===== config.mk =====
export PLATFORM = ihp-sg13g2
export DESIGN_NAME = sv_rand_pool
export DESIGN_NICKNAME = d
export VERILOG_FILES = /design/src/rtl/sv_rand_pkg.sv /design/src/rtl/sv_lfsr.sv /design/src/rtl/sv_rand_pool.sv
export SDC_FILE = /design/constraint.sdc
export NUM_CORES = 1
export LEC_CHECK = 0
export ABC_AREA = 1
export BUFFER_PORTS_ARGS = -buffer_cell sg13g2_buf_1
export CORE_MARGIN = 22
export CORE_UTILIZATION = 61
export DETAILED_ROUTE_END_ITERATION = 10
export PLACE_DENSITY = 0.87
export SYNTH_ARGS = -nofsm -noshare
export SYNTH_HDL_FRONTEND = slang
export SYNTH_SLANG_ARGS = --single-unit

===== constraint.sdc =====
create_clock -name clk -period 1.6 [get_ports clk]
set_input_delay 0.48 -clock clk [delete_from_list [all_inputs] [get_ports clk]]
set_output_delay 0.48 -clock clk [all_outputs]
set_load 0.02 [all_outputs]

===== src/rtl/sv_rand_pkg.sv =====
// Shared types and constants for the sv_rand_pool entropy pool: delivery FSM
// states and the whitening LFSR feedback mask.
package sv_rand_pkg;

    typedef enum logic [1:0] {
        FILL    = 2'd0,
        FULL    = 2'd1,
        DELIVER = 2'd2
    } state_e;

    localparam logic [31:0] LFSR_MASK = 32'h8020_0003;

endpackage


===== src/rtl/sv_lfsr.sv =====
// 32-bit right-shifting Galois LFSR with step enable. A zero seed locks the
// register at zero, which the pool uses to disable whitening.
module sv_lfsr
    import sv_rand_pkg::*;
#(
    parameter logic [31:0] SEED = 32'hACE1_2468,
    parameter logic [31:0] MASK = LFSR_MASK
) (
    input  logic        clk,
    input  logic        areset,
    input  logic        step,
    output logic [31:0] state
);

    logic [31:0] state_reg;
    logic [31:0] state_next;

    // Each bit takes its upper neighbour, xored with the feedback bit where the mask taps.
    genvar gi;
    generate
        for (gi = 0; gi < 31; gi++) begin : g_tap
            assign state_next[gi] = state_reg[gi+1] ^ (state_reg[0] & MASK[gi]);
        end
    endgenerate
    assign state_next[31] = state_reg[0] & MASK[31];

    always_ff @(posedge clk or negedge areset) begin
        if (!areset) begin
            state_reg <= SEED;
        end else if (step) begin
            state_reg <= state_next;
        end
    end

    assign state = state_reg;

endmodule


===== src/rtl/sv_rand_pool.sv =====
// Entropy pool feeding the signing core's random-scalar input: whitens raw words,
// packs them MSB-first into a block and delivers it on request.
// Optional repetition-count health test enabled by defining SV_RAND_HEALTH_EN.
module sv_rand_pool
    import sv_rand_pkg::*;
#(
    parameter int          BLOCK_SIZE = 256,
    parameter int          ENT_WIDTH  = 8,
    parameter logic [31:0] LFSR_SEED  = 32'hACE1_2468,
    parameter int          REP_LIMIT  = 4,
    localparam int         NWORDS     = BLOCK_SIZE / ENT_WIDTH,
    localparam int         FILL_W     = $clog2(NWORDS) + 1
) (
    input  logic                  clk,
    input  logic                  areset,
    input  logic [ENT_WIDTH-1:0]  ent_i,
    input  logic                  ent_valid_i,
    output logic                  ent_ready_o,
    input  logic                  rand_req_i,
    output logic                  rand_ready_o,
    output logic [BLOCK_SIZE-1:0] rand_o,
    output logic [FILL_W-1:0]     fill_o,
    output logic                  health_err_o
);

    state_e                state_reg;
    logic [BLOCK_SIZE-1:0] pool_reg;
    logic [BLOCK_SIZE-1:0] rand_reg;
    logic [FILL_W-1:0]     fill_reg;
    logic                  ready_reg;
    logic                  rand_ready_reg;
    logic                  health_reg;

    logic [31:0]           lfsr_state;
    logic                  lfsr_unused;
    logic                  accept;
    logic                  last_word;
    logic                  rep_fail;
    logic [ENT_WIDTH-1:0]  white_word;

    // ready_reg is only ever set while in FILL, so it also gates the accept.
    assign accept     = ent_valid_i & ready_reg;
    assign last_word  = (fill_reg == FILL_W'(NWORDS - 1));
    assign white_word = ent_i ^ lfsr_state[ENT_WIDTH-1:0];
    assign lfsr_unused = ^lfsr_state[31:ENT_WIDTH];

    sv_lfsr #(
        .SEED (LFSR_SEED),
        .MASK (LFSR_MASK)
    ) u_lfsr (
        .clk    (clk),
        .areset (areset),
        .step   (accept),
        .state  (lfsr_state)
    );

`ifdef SV_RAND_HEALTH_EN
    logic [ENT_WIDTH-1:0] last_reg;
    logic [3:0]           rep_reg;
    logic [3:0]           rep_next;

    // A zero count means no previous word, so the first word after a clear is always new.
    always_comb begin
        rep_next = 4'd1;
        if ((rep_reg != 4'd0) && (ent_i == last_reg)) begin
            rep_next = rep_reg + 4'd1;
        end
    end

    assign rep_fail = accept && (rep_next == 4'(REP_LIMIT));

    always_ff @(posedge clk or negedge areset) begin
        if (!areset) begin
            last_reg <= '0;
            rep_reg  <= 4'd0;
        end else if (rep_fail) begin
            last_reg <= '0;
            rep_reg  <= 4'd0;
        end else if (accept) begin
            last_reg <= ent_i;
            rep_reg  <= rep_next;
        end
    end
`else
    localparam int REP_LIMIT_UNUSED = REP_LIMIT;
    assign rep_fail = 1'b0;
`endif

    // rand_o and rand_ready_o are loaded on the FULL->DELIVER edge so the pulse
    // and the fresh block are both presented during the DELIVER cycle.
    always_ff @(posedge clk or negedge areset) begin
        if (!areset) begin
            state_reg      <= FILL;
            pool_reg       <= '0;
            fill_reg       <= '0;
            rand_reg       <= '0;
            ready_reg      <= 1'b0;
            rand_ready_reg <= 1'b0;
            health_reg     <= 1'b0;
        end else begin
            rand_ready_reg <= 1'b0;
            health_reg     <= 1'b0;
            case (state_reg)
                FILL: begin
                    ready_reg <= 1'b1;
                    if (rep_fail) begin
                        pool_reg   <= '0;
                        fill_reg   <= '0;
                        health_reg <= 1'b1;
                    end else if (accept) begin
                        pool_reg <= {pool_reg[BLOCK_SIZE-ENT_WIDTH-1:0], white_word};
                        fill_reg <= fill_reg + FILL_W'(1);
                        if (last_word) begin
                            state_reg <= FULL;
                            ready_reg <= 1'b0;
                        end
                    end
                end
                FULL: begin
                    ready_reg <= 1'b0;
                    if (rand_req_i) begin
                        state_reg      <= DELIVER;
                        rand_reg       <= pool_reg;
                        rand_ready_reg <= 1'b1;
                    end
                end
                DELIVER: begin
                    pool_reg  <= '0;
                    fill_reg  <= '0;
                    ready_reg <= 1'b1;
                    state_reg <= FILL;
                end
                default: begin
                    state_reg <= FILL;
                    ready_reg <= 1'b0;
                end
            endcase
        end
    end

    assign ent_ready_o  = ready_reg;
    assign rand_ready_o = rand_ready_reg;
    assign rand_o       = rand_reg;
    assign fill_o       = fill_reg;
    assign health_err_o = health_reg;

endmodule


==> After elaboration in Yosys (flattened, before gate mapping) <==
Index checks and enable logic that the tools add are counted.
{ "classes": {"n_mux": 13, "n_bitwise": 5, "reduce_logical": 5, "n_addsub": 1, "eq_ne": 6} }
{ "op_table": {"columns": ["operator", "count"], "rows": [
  ["one-hot mux 256 bit (2 select lines)", 1],
  ["2-to-1 mux 256 bit", 1],
  ["one-hot mux 6 bit (2 select lines)", 1],
  ["bitwise XOR 8 bit", 1],
  ["adder 6 x 1 -> 6 bit (second input constant)", 1],
  ["== test 6 x 5 -> 1 bit (second input constant)", 1],
  ["2-to-1 mux 2 bit", 3],
  ["2-to-1 mux 6 bit", 1],
  ["inequality test 2 bit (second input constant)", 3],
  ["2-to-1 mux 1 bit", 4],
  ["one-hot mux 2 bit (2 select lines)", 1],
  ["AND reduction 2 bit", 2],
  ["AND reduction 3 bit", 1],
  ["bitwise XOR 1 bit", 3],
  ["== test 2 x 1 -> 1 bit (second input constant)", 1],
  ["== test 2 bit (second input constant)", 1],
  ["zero test 2 bit", 1],
  ["one-hot mux 1 bit (2 select lines)", 1],
  ["nonzero test 2 bit", 1],
  ["bitwise AND 1 bit", 1]
]} }
{ "totals": {"output_inout_bits": 265, "input_bits": 12, "wordCells": 37, "regBits": 554} }

==> Logic depth before layout (Yosys ltp) <==
Gate-level depths: netlist of run 1.
{ "depth": {"ltp_word": 4, "ltp_mapped": 10} }

==> Cells and area by module <==
From an unflattened synthesis of run 1, not the netlist that was laid out.
{ "hier_totals": {"hier_cells": 2092, "hier_area_um2": 40909.3} }
{ "modules_own_cells": {"columns": ["mod", "cells_each", "area_each_um2", "seq_area_each_um2", "instances"], "rows": [
  ["sv_rand_pool", 1947, 38291.1, 25572.2, 1],
  ["sv_lfsr", 145, 2618.2, 1567.6, 1]
]} }

==> Worst setup path before layout of run 1 <==
No wires, ideal clock.
{ "synth_timing": {"path_type": "input to register", "startpoint": "input ent_valid_i", "endpoint": "register pool_reg[114]", "slack_ns": 0.411, "setup_ns": 0.126, "arrival_time_ns": 1.063, "cell_stages": 8, "t_required_ns": 1.474, "cell_sequence": "nand2_2 > buf_8 > nor3_2 > buf_8 > buf_8 > buf_4 > nand2_1 > o21ai_1"} }
{ "synth_between": {"elab_chain_len": 3} }
{ "synth_lines": {"columns": ["element", "line", "source"], "rows": [
  ["from (decl)", "sv_rand_pool.sv:17", "input logic ent_valid_i,"],
  ["bitwise AND 1 bit", "sv_rand_pool.sv:42", "assign accept = ent_valid_i & ready_reg;"],
  ["inequality test 2 bit (no source line)", null, null],
  ["AND reduction 2 bit (no source line)", null, null],
  ["to (signal assigned)", "sv_rand_pool.sv:111", "pool_reg <= {pool_reg[BLOCK_SIZE-ENT_WIDTH-1:0], white_word};"],
  ["to (decl)", "sv_rand_pool.sv:27", "logic [BLOCK_SIZE-1:0] pool_reg;"]
]} }
No other way between the ends.
A chain may end at the register's enable or synchronous reset.

==> Worst setup path after layout of run 1 <==
{ "layout_timing": {"startpoint": "register state_reg[0]", "endpoint": "register rand_reg[181] (netlist: rand_o[181])"} }
{ "layout_between": {"elab_chain_len": 2} }
{ "layout_lines": {"columns": ["element", "line", "source"], "rows": [
  ["from (decl)", "sv_rand_pool.sv:26", "state_e state_reg;"],
  ["from (signal assigned)", "sv_rand_pool.sv:93", "state_reg <= FILL;"],
  ["from (signal assigned)", "sv_rand_pool.sv:114", "state_reg <= FULL;"],
  ["from (signal assigned)", "sv_rand_pool.sv:122", "state_reg <= DELIVER;"],
  ["== test 2 x 1 -> 1 bit", "sv_rand_pool.sv:103", "case (state_reg)"],
  ["AND reduction 2 bit (no source line)", null, null],
  ["to (signal assigned)", "sv_rand_pool.sv:123", "rand_reg <= pool_reg;"],
  ["to (decl)", "sv_rand_pool.sv:28", "logic [BLOCK_SIZE-1:0] rand_reg;"]
]} }
No other way between the ends.

==> qor.txt, run 1 <==
Area of the mapped netlist: 40000 um^2
Synth Net Count: 2066
CTS sink count: 554
Post-CTS setup buffers: 0
Clock skew after layout: 0.00820 ns
Synth warnings: 1
TritonCTS clock tree: built
Share of layout cells above drive strength 1: 0.0762
Crit path required time: 1.86 ns
Syn Inst Count: 2054
Failing checks: fanout limit
Share of power burned in registers: 0.557
Setup TNS: 0 ns
CP Launch Point: state_reg[0]
Max Cap Violations: 0
Die area: 90000 um^2
Via count: 16800
Final nets: 2655
Synth Register Bits: 554
Initial Util: 0.617
Final setup violation count: 0
Count of final hold-check violations: 0
Metal4 wire length: 3360 um
Switching Share: 0.235
RSZ-0062 raised after global routing: false
Die X-Extent: 300 um
CTS clk-pin slew, worst paths: 0.02 ns
Synth top area share: 0.679
CP max FO: 8
CTS Buf Count: 87
Number of H-tree levels: 4
DPL Wire Length: 59500 um
Routed WL per cell: 31.0 um
Tcrit/Tclk final: 0.918
CTS resizes: 0
Placed cell area: 43100 um^2
Metal3 wire len: 34900 um
Post-route DRC: 0
Placer Congestion: 0.555
Gr usage total: 0.117
Antenna violations before repair: 0
Tot Pwr: 46.8 mW
Cell Pwr Density: 987 nW/um^2
Clock power frac: 0.278
Net Sw Power: 11.0 mW
Hold buffers post-CTS: 0
Fmax achieved: 681 MHz
R2R setup slack: 0.13 ns
Most frequent cells in the layout: dfrbpq_1, nand2_1, o21ai_1, buf_1, inv_1
Worst VDD drop: 17.4 mV
Top routing layer used: Metal5
Port buffer count: 275
Max-fanout violation count: 1
Fill count: 2363
Critical Path Source Type: flop
Routed WL: 82200 um
Row cnt: 67
Maximum clock path buffer count: 3
Core Box Area: 64800 um^2
Final slew viol count: 0
Worst skew pair latency: 0.41 ns
HP Start: rand_req_i
Count of different cell masters after synthesis: 24
Inst Count DP: 2554
Arrival @ worst endpoint: 1.72 ns
Post-route insts no fill: 2652
Largest cells by area after synthesis: dfrbpq_1, o21ai_1, nand2_1
Syn Area/Cell: 19.5 um^2
Worst slew margin: 0.890
Metal2 WL: 43800 um
Vias in the first global route: 16900
Root buf cell: buf_8
Reg2reg start: state_reg[0]
Commonest non-fill, non-tap cell in the layout: dfrbpq_1
Post-synth top area cell: dfrbpq_1
Crit. End Element: flop
Final ANT Viol Nets: 0
Avg Vias per Cell: 6.33
Ant. Diodes: 0
First-pass GRT wire length: 124000 um
Crit path time final: 1.47 ns
CP Class: reg -> reg
Area of the multi-input gates: 9360 um^2
1st-pass router iterations: 5
Status: complete, but fails checks
# IOs: 277
Min-delay worst type: in -> reg
Seq/Total Area, Yosys: 0.679
Worst Max-Slew Pin Slew: 0.275 ns
Register area: 27100 um^2
P_leak: 1500 nW
Tapcell count: 0
P&R area growth vs syn: 18.8%
Initial DRC count: 1154
Grt ovf: 0
Largest net degree at the start of global routing: 17
Cell area after layout: 47500 um^2
Die Span Y: 300 um
Pint: 35.8 mW
Part of the power in combinational logic: 0.165
## final cells by class
class                      count  area share
clock buffer                  98      0.0932
inverter                     262      0.0305
multi-input combinational   1117       0.197
sequential                   554       0.572
tie                            1    0.000153
timing repair buffer         620       0.107
## critical path: stages (launching register included)
cell and delay (ns):
dfrbpq_1 0.19, inv_2 0.06, nor2_2 0.05, nand2_2 0.13, buf_8 0.12, buf_1 0.16, buf_4 0.16, buf_1 0.17
nand2_1 0.16, o21ai_1 0.11
## cell families (layout without fill, tap and decap cells)
group	count (synthesis)	after routing	share of synthesized area
buffers and inverters	382	980	0.0863
flip-flops	554	554	0.679
AND/OR/NAND/NOR	555	555	0.102
AO/OA/AOI/OAI	536	536	0.122
multiplexers	15	15	0.00681
XOR/XNOR	11	11	0.00400
other	1	1	0.000182
## final timing paths
| check | cells past startpoint | endpoint |
|---|---|---|
| worst max-delay path | 9 | rand_o[181] |
| worst min-delay path | 2 | state_reg[0] |
| worst max register to register | 9 | rand_o[181] |
| worst min register to register | 2 | pool_reg[96] |
| max in group asynchronous | 5 | pool_reg[139] |
| min in group asynchronous | 3 | rand_o[95] |
## cell usage after synthesis
master    number
nand2_2        5
nor2_2         2
nand3_1        1
a21oi_1        8
buf_2         16
xnor2_1        6
nor2_1        10
tielo          1
inv_2          2
mux2_1        15
nand2_1      533
buf_4         51
buf_8         40
buf_1         11
o21ai_1      528
xor2_1         5
nor2b_1        2
nor3_1         1
dfrbpq_1     554
inv_4          1
buf_16         2
inv_8          1
nor3_2         1
inv_1        258
## per-layer routing
layer / GRT usage / vias to the layer above
Metal2: 0.302 / 8035
Metal4: 0.00369 / 10
Metal5: 0 / -
Metal1: - / 8188
Metal3: 0.176 / 542
## metrics by stage
step,setup WS [ns],util,hold slack [ns]
2_1_floorplan,0.411,-,0.258
3_3_place_gp,0.0740,0.664,0.265
3_5_place_dp,-0.0938,0.665,0.274
4_1_cts,0.112,0.733,0.207
5_1_grt,0.00979,0.733,0.222
6_report,0.132,0.733,0.251
## power by group through the flow
| stage | sequential [mW] | combinational (mW) | clock (mW) |
|---|---|---|---|
| after floorplan | 26.4 | 4.40 | 0 |
| after global placement | 26.0 | 7.13 | 0 |
| after detailed placement | 26.2 | 7.46 | 0 |
| after CTS | 26.1 | 7.69 | 13.0 |
| after global routing | 26.4 | 8.47 | 13.5 |
| final | 26.1 | 7.72 | 13.0 |
No activity file was read; power rests on OpenSTA's default activity.
==> run 2: changes to the inputs <==
--- a/config.mk
+++ b/config.mk
@@ -8,9 +8,10 @@
 export ABC_AREA = 1
 export BUFFER_PORTS_ARGS = -buffer_cell sg13g2_buf_1
 export CORE_MARGIN = 22
-export CORE_UTILIZATION = 61
+export CORE_UTILIZATION = 51
 export DETAILED_ROUTE_END_ITERATION = 10
-export PLACE_DENSITY = 0.87
+export PLACE_DENSITY = 0.77
+export SKIP_CTS_REPAIR_TIMING = 1
 export SYNTH_ARGS = -nofsm -noshare
 export SYNTH_HDL_FRONTEND = slang
 export SYNTH_SLANG_ARGS = --single-unit
==> constraint.sdc (replaced) <==
create_clock -name clk -period 1.3 [get_ports clk]
set_input_delay 0.39 -clock clk [delete_from_list [all_inputs] [get_ports clk]]
set_output_delay 0.39 -clock clk [all_outputs]
set_load 0.02 [all_outputs]
==> run 2 against run 1 <==
The flow still finishes with violations (fanout limit). Register-to-register slack got worse by 0.04 ns. Sequential power rose by 23%. First-iteration DRC count fell by 31%. Clock skew rose by 0.0028 ns. Flip-flop and latch count did not move. Die area rose by 17%. Sequential share of layout area fell by 1.4 points. Global-route usage fell by 1.8 points. Utilization fell by 10 points. Routed wire length fell by 2.6%. Largest power group unchanged.
==> qor.txt, run 2 (synthesis gave the netlist of run 1 again) <==
Status: complete, but fails checks
Failing checks: fanout limit
Tapcell count: 0
Routed WL: 80100 um
Worst Max-Slew Pin Slew: 0.240 ns
Initial Util: 0.518
Via count: 16100
Clock power frac: 0.277
Root buf cell: buf_16
Vias in the first global route: 16700
Clock skew after layout: 0.0110 ns
Tcrit/Tclk final: 0.927
Die Span Y: 324 um
Arrival @ worst endpoint: 1.40 ns
TritonCTS clock tree: built
CTS Buf Count: 87
Maximum clock path buffer count: 3
Worst slew margin: 0.904
Crit path required time: 1.50 ns
Post-route insts no fill: 2661
Fill count: 3505
Grt ovf: 0
Final hold slack: 0.233 ns
Pint: 44.8 mW
Crit path time final: 1.21 ns
Cell Pwr Density: 1200 nW/um^2
CP max FO: 8
Final slew viol count: 0
Share of power burned in registers: 0.551
Switching Share: 0.231
First-pass GRT wire length: 121000 um
Port buffer count: 275
CP Class: reg -> reg
DPL Wire Length: 60800 um
Final nets: 2664
Fmax achieved: 830 MHz
Gr usage total: 0.0987
Most frequent cells in the layout: dfrbpq_1, nand2_1, o21ai_1
1st-pass router iterations: 5
Worst VDD drop: 19.5 mV
Min-delay worst type: in -> reg
P_leak: 2180 nW
RSZ-0062 raised after global routing: true
Crit. End Element: flop
Core Box Area: 77100 um^2
Max Cap Violations: 0
Antenna violations before repair: 0
Share of layout cells above drive strength 1: 0.111
Part of the power in combinational logic: 0.173
Inst Count DP: 2562
Setup TNS: 0 ns
CTS clk-pin slew, worst paths: 0.02 ns
Initial DRC count: 798
Placer Congestion: 0.548
Avg Vias per Cell: 6.04
Largest net degree at the start of global routing: 17
Critical Path Source Type: flop
# IOs: 277
Final setup violation count: 0
Commonest non-fill, non-tap cell in the layout: dfrbpq_1
Tot Pwr: 58.2 mW
Max-fanout violation count: 1
Die X-Extent: 324 um
Number of H-tree levels: 4
P&R area growth vs syn: 21.7%
Post-route DRC: 0
Final ANT Viol Nets: 0
Die area: 105000 um^2
Ant. Diodes: 0
Row cnt: 73
Worst skew pair latency: 0.33 ns
Count of final hold-check violations: 0
CTS sink count: 554
Net Sw Power: 13.4 mW
Routed WL per cell: 30.1 um
[run 2: changes by cell type in the layout (fill, tap and decap cells not counted), moves of 3 or more]
| cell | before | now |
|---|---|---|
| buf_16 | 99 | 102 |
| buf_1 | 528 | 444 |
| buf_4 | 13 | 26 |
| buf_2 | 57 | 83 |
| buf_8 | 21 | 72 |
[run 2: final timing paths]
kind / startpoint / endpoint / slack (ns) / depth (start not counted)
max reg2reg: ent_ready_o / pool_reg[133] / 0.09 / 9
min in group asynchronous: areset / rand_o[126] / 0.46 / 3
min reg2reg: u_lfsr.state[29] / u_lfsr.state[28] / 0.27 / 1
max: ent_ready_o / pool_reg[133] / 0.09 / 9
min: rand_req_i / state_reg[0] / 0.23 / 2
max in group asynchronous: areset / rand_o[99] / 0.12 / 7
[run 2: routing by layer]
| layer | up-vias | wire length (um) | track usage |
|---|---|---|---|
| Metal2 | 7568 | 42900 | 0.247 |
| Metal5 | - | 14 | 0 |
| Metal4 | 4 | 1730 | 0.000905 |
| Metal3 | 283 | 35400 | 0.157 |
| Metal1 | 8210 | - | - |
[run 2: layout make-up]
class                   count  area (um^2)  share of cell area
flip-flops and latches    554        27100               0.558
tie cells                   1         7.26            0.000149
repair buffers            629         6230               0.128
inverters                 262         1450              0.0298
multi-input cells        1117         9370               0.193
clock buffers              98         4450              0.0914
[run 2: power by group through the flow]
stage	Combinational [mW]	Sequential [mW]	Clock [mW]
2_1_floorplan	5.41	32.5	0
3_3_place_gp	9.63	32.1	0
3_5_place_dp	9.92	32.2	0
4_1_cts	10.1	32.1	16.2
5_1_grt	11.1	32.4	16.8
6_report	10.1	32.0	16.1
[run 2: per-stage QoR]
step	setup slack, ns	util	instance area, um^2
2_1_floorplan	0.201	-	40000
3_3_place_gp	-0.0355	0.572	44100
3_5_place_dp	-0.244	0.573	44200
4_1_cts	0.0132	0.631	48600
5_1_grt	-0.0131	0.631	48600
6_report	0.0946	0.631	48600
[run 2: worst max-delay path, stage by stage, from the launching register on]
cell and delay [ns]:
dfrbpq_1 0.19, nand2_2 0.09, nor3_2 0.16, buf_1 0.11, buf_4 0.13, buf_8 0.11
buf_8 0.07, buf_2 0.11, nand2_1 0.06, o21ai_1 0.04
==> run 3: changes to the inputs <==
--- a/config.mk
+++ b/config.mk
@@ -8,10 +8,11 @@
 export ABC_AREA = 1
 export BUFFER_PORTS_ARGS = -buffer_cell sg13g2_buf_1
 export CORE_MARGIN = 22
-export CORE_UTILIZATION = 51
+export CORE_UTILIZATION = 61
 export DETAILED_ROUTE_END_ITERATION = 10
-export PLACE_DENSITY = 0.77
+export PLACE_DENSITY = 0.87
 export SKIP_CTS_REPAIR_TIMING = 1
+export SLEW_MARGIN = 20
 export SYNTH_ARGS = -nofsm -noshare
 export SYNTH_HDL_FRONTEND = slang
 export SYNTH_SLANG_ARGS = --single-unit
==> constraint.sdc (replaced) <==
create_clock -name clk -period 1.48 [get_ports clk]
set_input_delay 0.444 -clock clk [delete_from_list [all_inputs] [get_ports clk]]
set_output_delay 0.444 -clock clk [all_outputs]
set_load 0.02 [all_outputs]
==> run 3 against run 2 <==
The flow still finishes with violations (fanout limit). Critical endpoint is now pool_reg[77]. Largest power group unchanged. Critical path depth shrank 2. Clock power is 12% lower. Setup slack improved by 0.11 ns. Routed wire length rose by 4.7%. Sequential share of layout area rose by 1.4 points. Global-route usage grew 2.0 points.
==> qor.txt, run 3 (synthesis gave the netlist of run 1 again) <==
Crit path time final: 1.28 ns
CP max FO: 8
Fill count: 2412
Most frequent cells in the layout: dfrbpq_1, nand2_1, o21ai_1
Cell Pwr Density: 1070 nW/um^2
CTS clk-pin slew, worst paths: 0.02 ns
Clock skew after layout: 0.0111 ns
Avg Vias per Cell: 6.38
Pint: 38.8 mW
P&R area growth vs syn: 18.7%
CP Class: reg -> reg
Worst VDD drop: 11.9 mV
Part of the power in combinational logic: 0.167
Critical-path cell list: nand2_2, nor3_2, buf_8, buf_8, buf_1, nand2_1, o21ai_1
Final ANT Viol Nets: 0
Inst Count DP: 2537
Fmax achieved: 783 MHz
Status: complete, but fails checks
Routed WL per cell: 31.8 um
Port buffer count: 275
Worst skew pair latency: 0.41 ns
# IOs: 277
Grt ovf: 0
Worst slew margin: 0.895
CTS sink count: 554
First-pass GRT wire length: 126000 um
Largest net degree at the start of global routing: 17
Crit path required time: 1.75 ns
Max Cap Violations: 0
Ant. Diodes: 0
Most frequent cell on the critical path: buf_8
Failing checks: fanout limit
Number of H-tree levels: 4
Switching Share: 0.237
Count of final hold-check violations: 0
TritonCTS clock tree: built
RSZ-0062 raised after global routing: false
Max-fanout violation count: 1
Final slew viol count: 0
Die area: 90000 um^2
Root buf cell: buf_8
Reg2reg path depth: 7
Tcrit/Tclk final: 0.863
Commonest non-fill, non-tap cell in the layout: dfrbpq_1
Die X-Extent: 300 um
Maximum clock path buffer count: 3
Final nets: 2638
Gr usage total: 0.119
Core Box Area: 64800 um^2
Critical Path Source Type: flop
DPL Wire Length: 61100 um
Placer Congestion: 0.555
Tapcell count: 0
CTS Buf Count: 87
Final setup violation count: 0
Die Span Y: 300 um
1st-pass router iterations: 4
Max incr delay on CP: 0.21 ns
Antenna violations before repair: 0
Clock power frac: 0.278
Arrival @ worst endpoint: 1.55 ns
Row cnt: 67
Min-Delay Path Depth: 2
Post-route insts no fill: 2635
Worst Max-Slew Pin Slew: 0.264 ns
Vias in the first global route: 16900
Critical Path Slowest Stage Cell: dfrbpq_1
P_leak: 1490 nW
Share of power burned in registers: 0.555
Share of layout cells above drive strength 1: 0.0805
Initial Util: 0.617
Initial DRC count: 1225
Post-route DRC: 0
Min-delay worst type: in -> reg
Via count: 16800
Crit. End Element: flop
Net Sw Power: 12.1 mW
Routed WL: 83800 um
Setup TNS: 0 ns
==> run 3: path summary, 6_finish.rpt <==
| path | from | slack (ns) | to |
|---|---|---|---|
| min in group asynchronous | areset | 0.53 | pool_reg[243] |
| min | rand_req_i | 0.24 | state_reg[0] |
| max reg2reg | ent_ready_o | 0.20 | pool_reg[77] |
| min reg2reg | u_lfsr.state[29] | 0.27 | u_lfsr.state[28] |
| max | ent_ready_o | 0.20 | pool_reg[77] |
| max in group asynchronous | areset | 0.39 | rand_o[147] |
==> run 3: layer usage <==
layer	vias to the layer above	GRT usage	routed length (um)
Metal1	8154	-	-
Metal2	8057	0.309	44800
Metal3	576	0.178	35300
Metal4	14	0.00345	3610
Metal5	-	0	109
==> run 3: final cells by class <==
cell class / instances / area, um^2 / share of cell area
Clock buffer: 98 / 4420 / 0.0933
Tie cell: 1 / 7.26 / 0.000153
Timing Repair Buffer: 603 / 5050 / 0.106
Sequential cell: 554 / 27100 / 0.572
Inverter: 262 / 1450 / 0.0305
Multi-Input combinational cell: 1117 / 9360 / 0.197
==> run 3: through the flow <==
stage	util	hold slack (ns)	cell area, um^2	power [mW]	setup WS, ns
floorplan	-	0.258	40000	33.3	0.327
global placement	0.663	0.266	43000	35.9	0.0113
detailed placement	0.664	0.267	43000	36.5	-0.0674
CTS	0.732	0.214	47400	50.8	0.190
global route	0.732	0.206	47400	52.4	0.117
finish	0.732	0.237	47400	50.9	0.203
==> run 3: critical path, delay by kind of cell, from the launching register on <==
| kind | cells | cell delay [ns] |
|---|---|---|
| simple gates | 3 | 0.43 |
| buf+inv | 3 | 0.42 |
| flops | 1 | 0.21 |
| compound gates | 1 | 0.08 |
==> run 3: power by group through the flow <==
stage / clock [mW] / combinational (mW) / sequential, mW
after global routing: 14.6 / 9.27 / 28.5
after floorplan: 0 / 4.75 / 28.5
after global placement: 0 / 7.78 / 28.2
after CTS: 14.1 / 8.45 / 28.2
final: 14.1 / 8.49 / 28.3
after detailed placement: 0 / 8.19 / 28.3
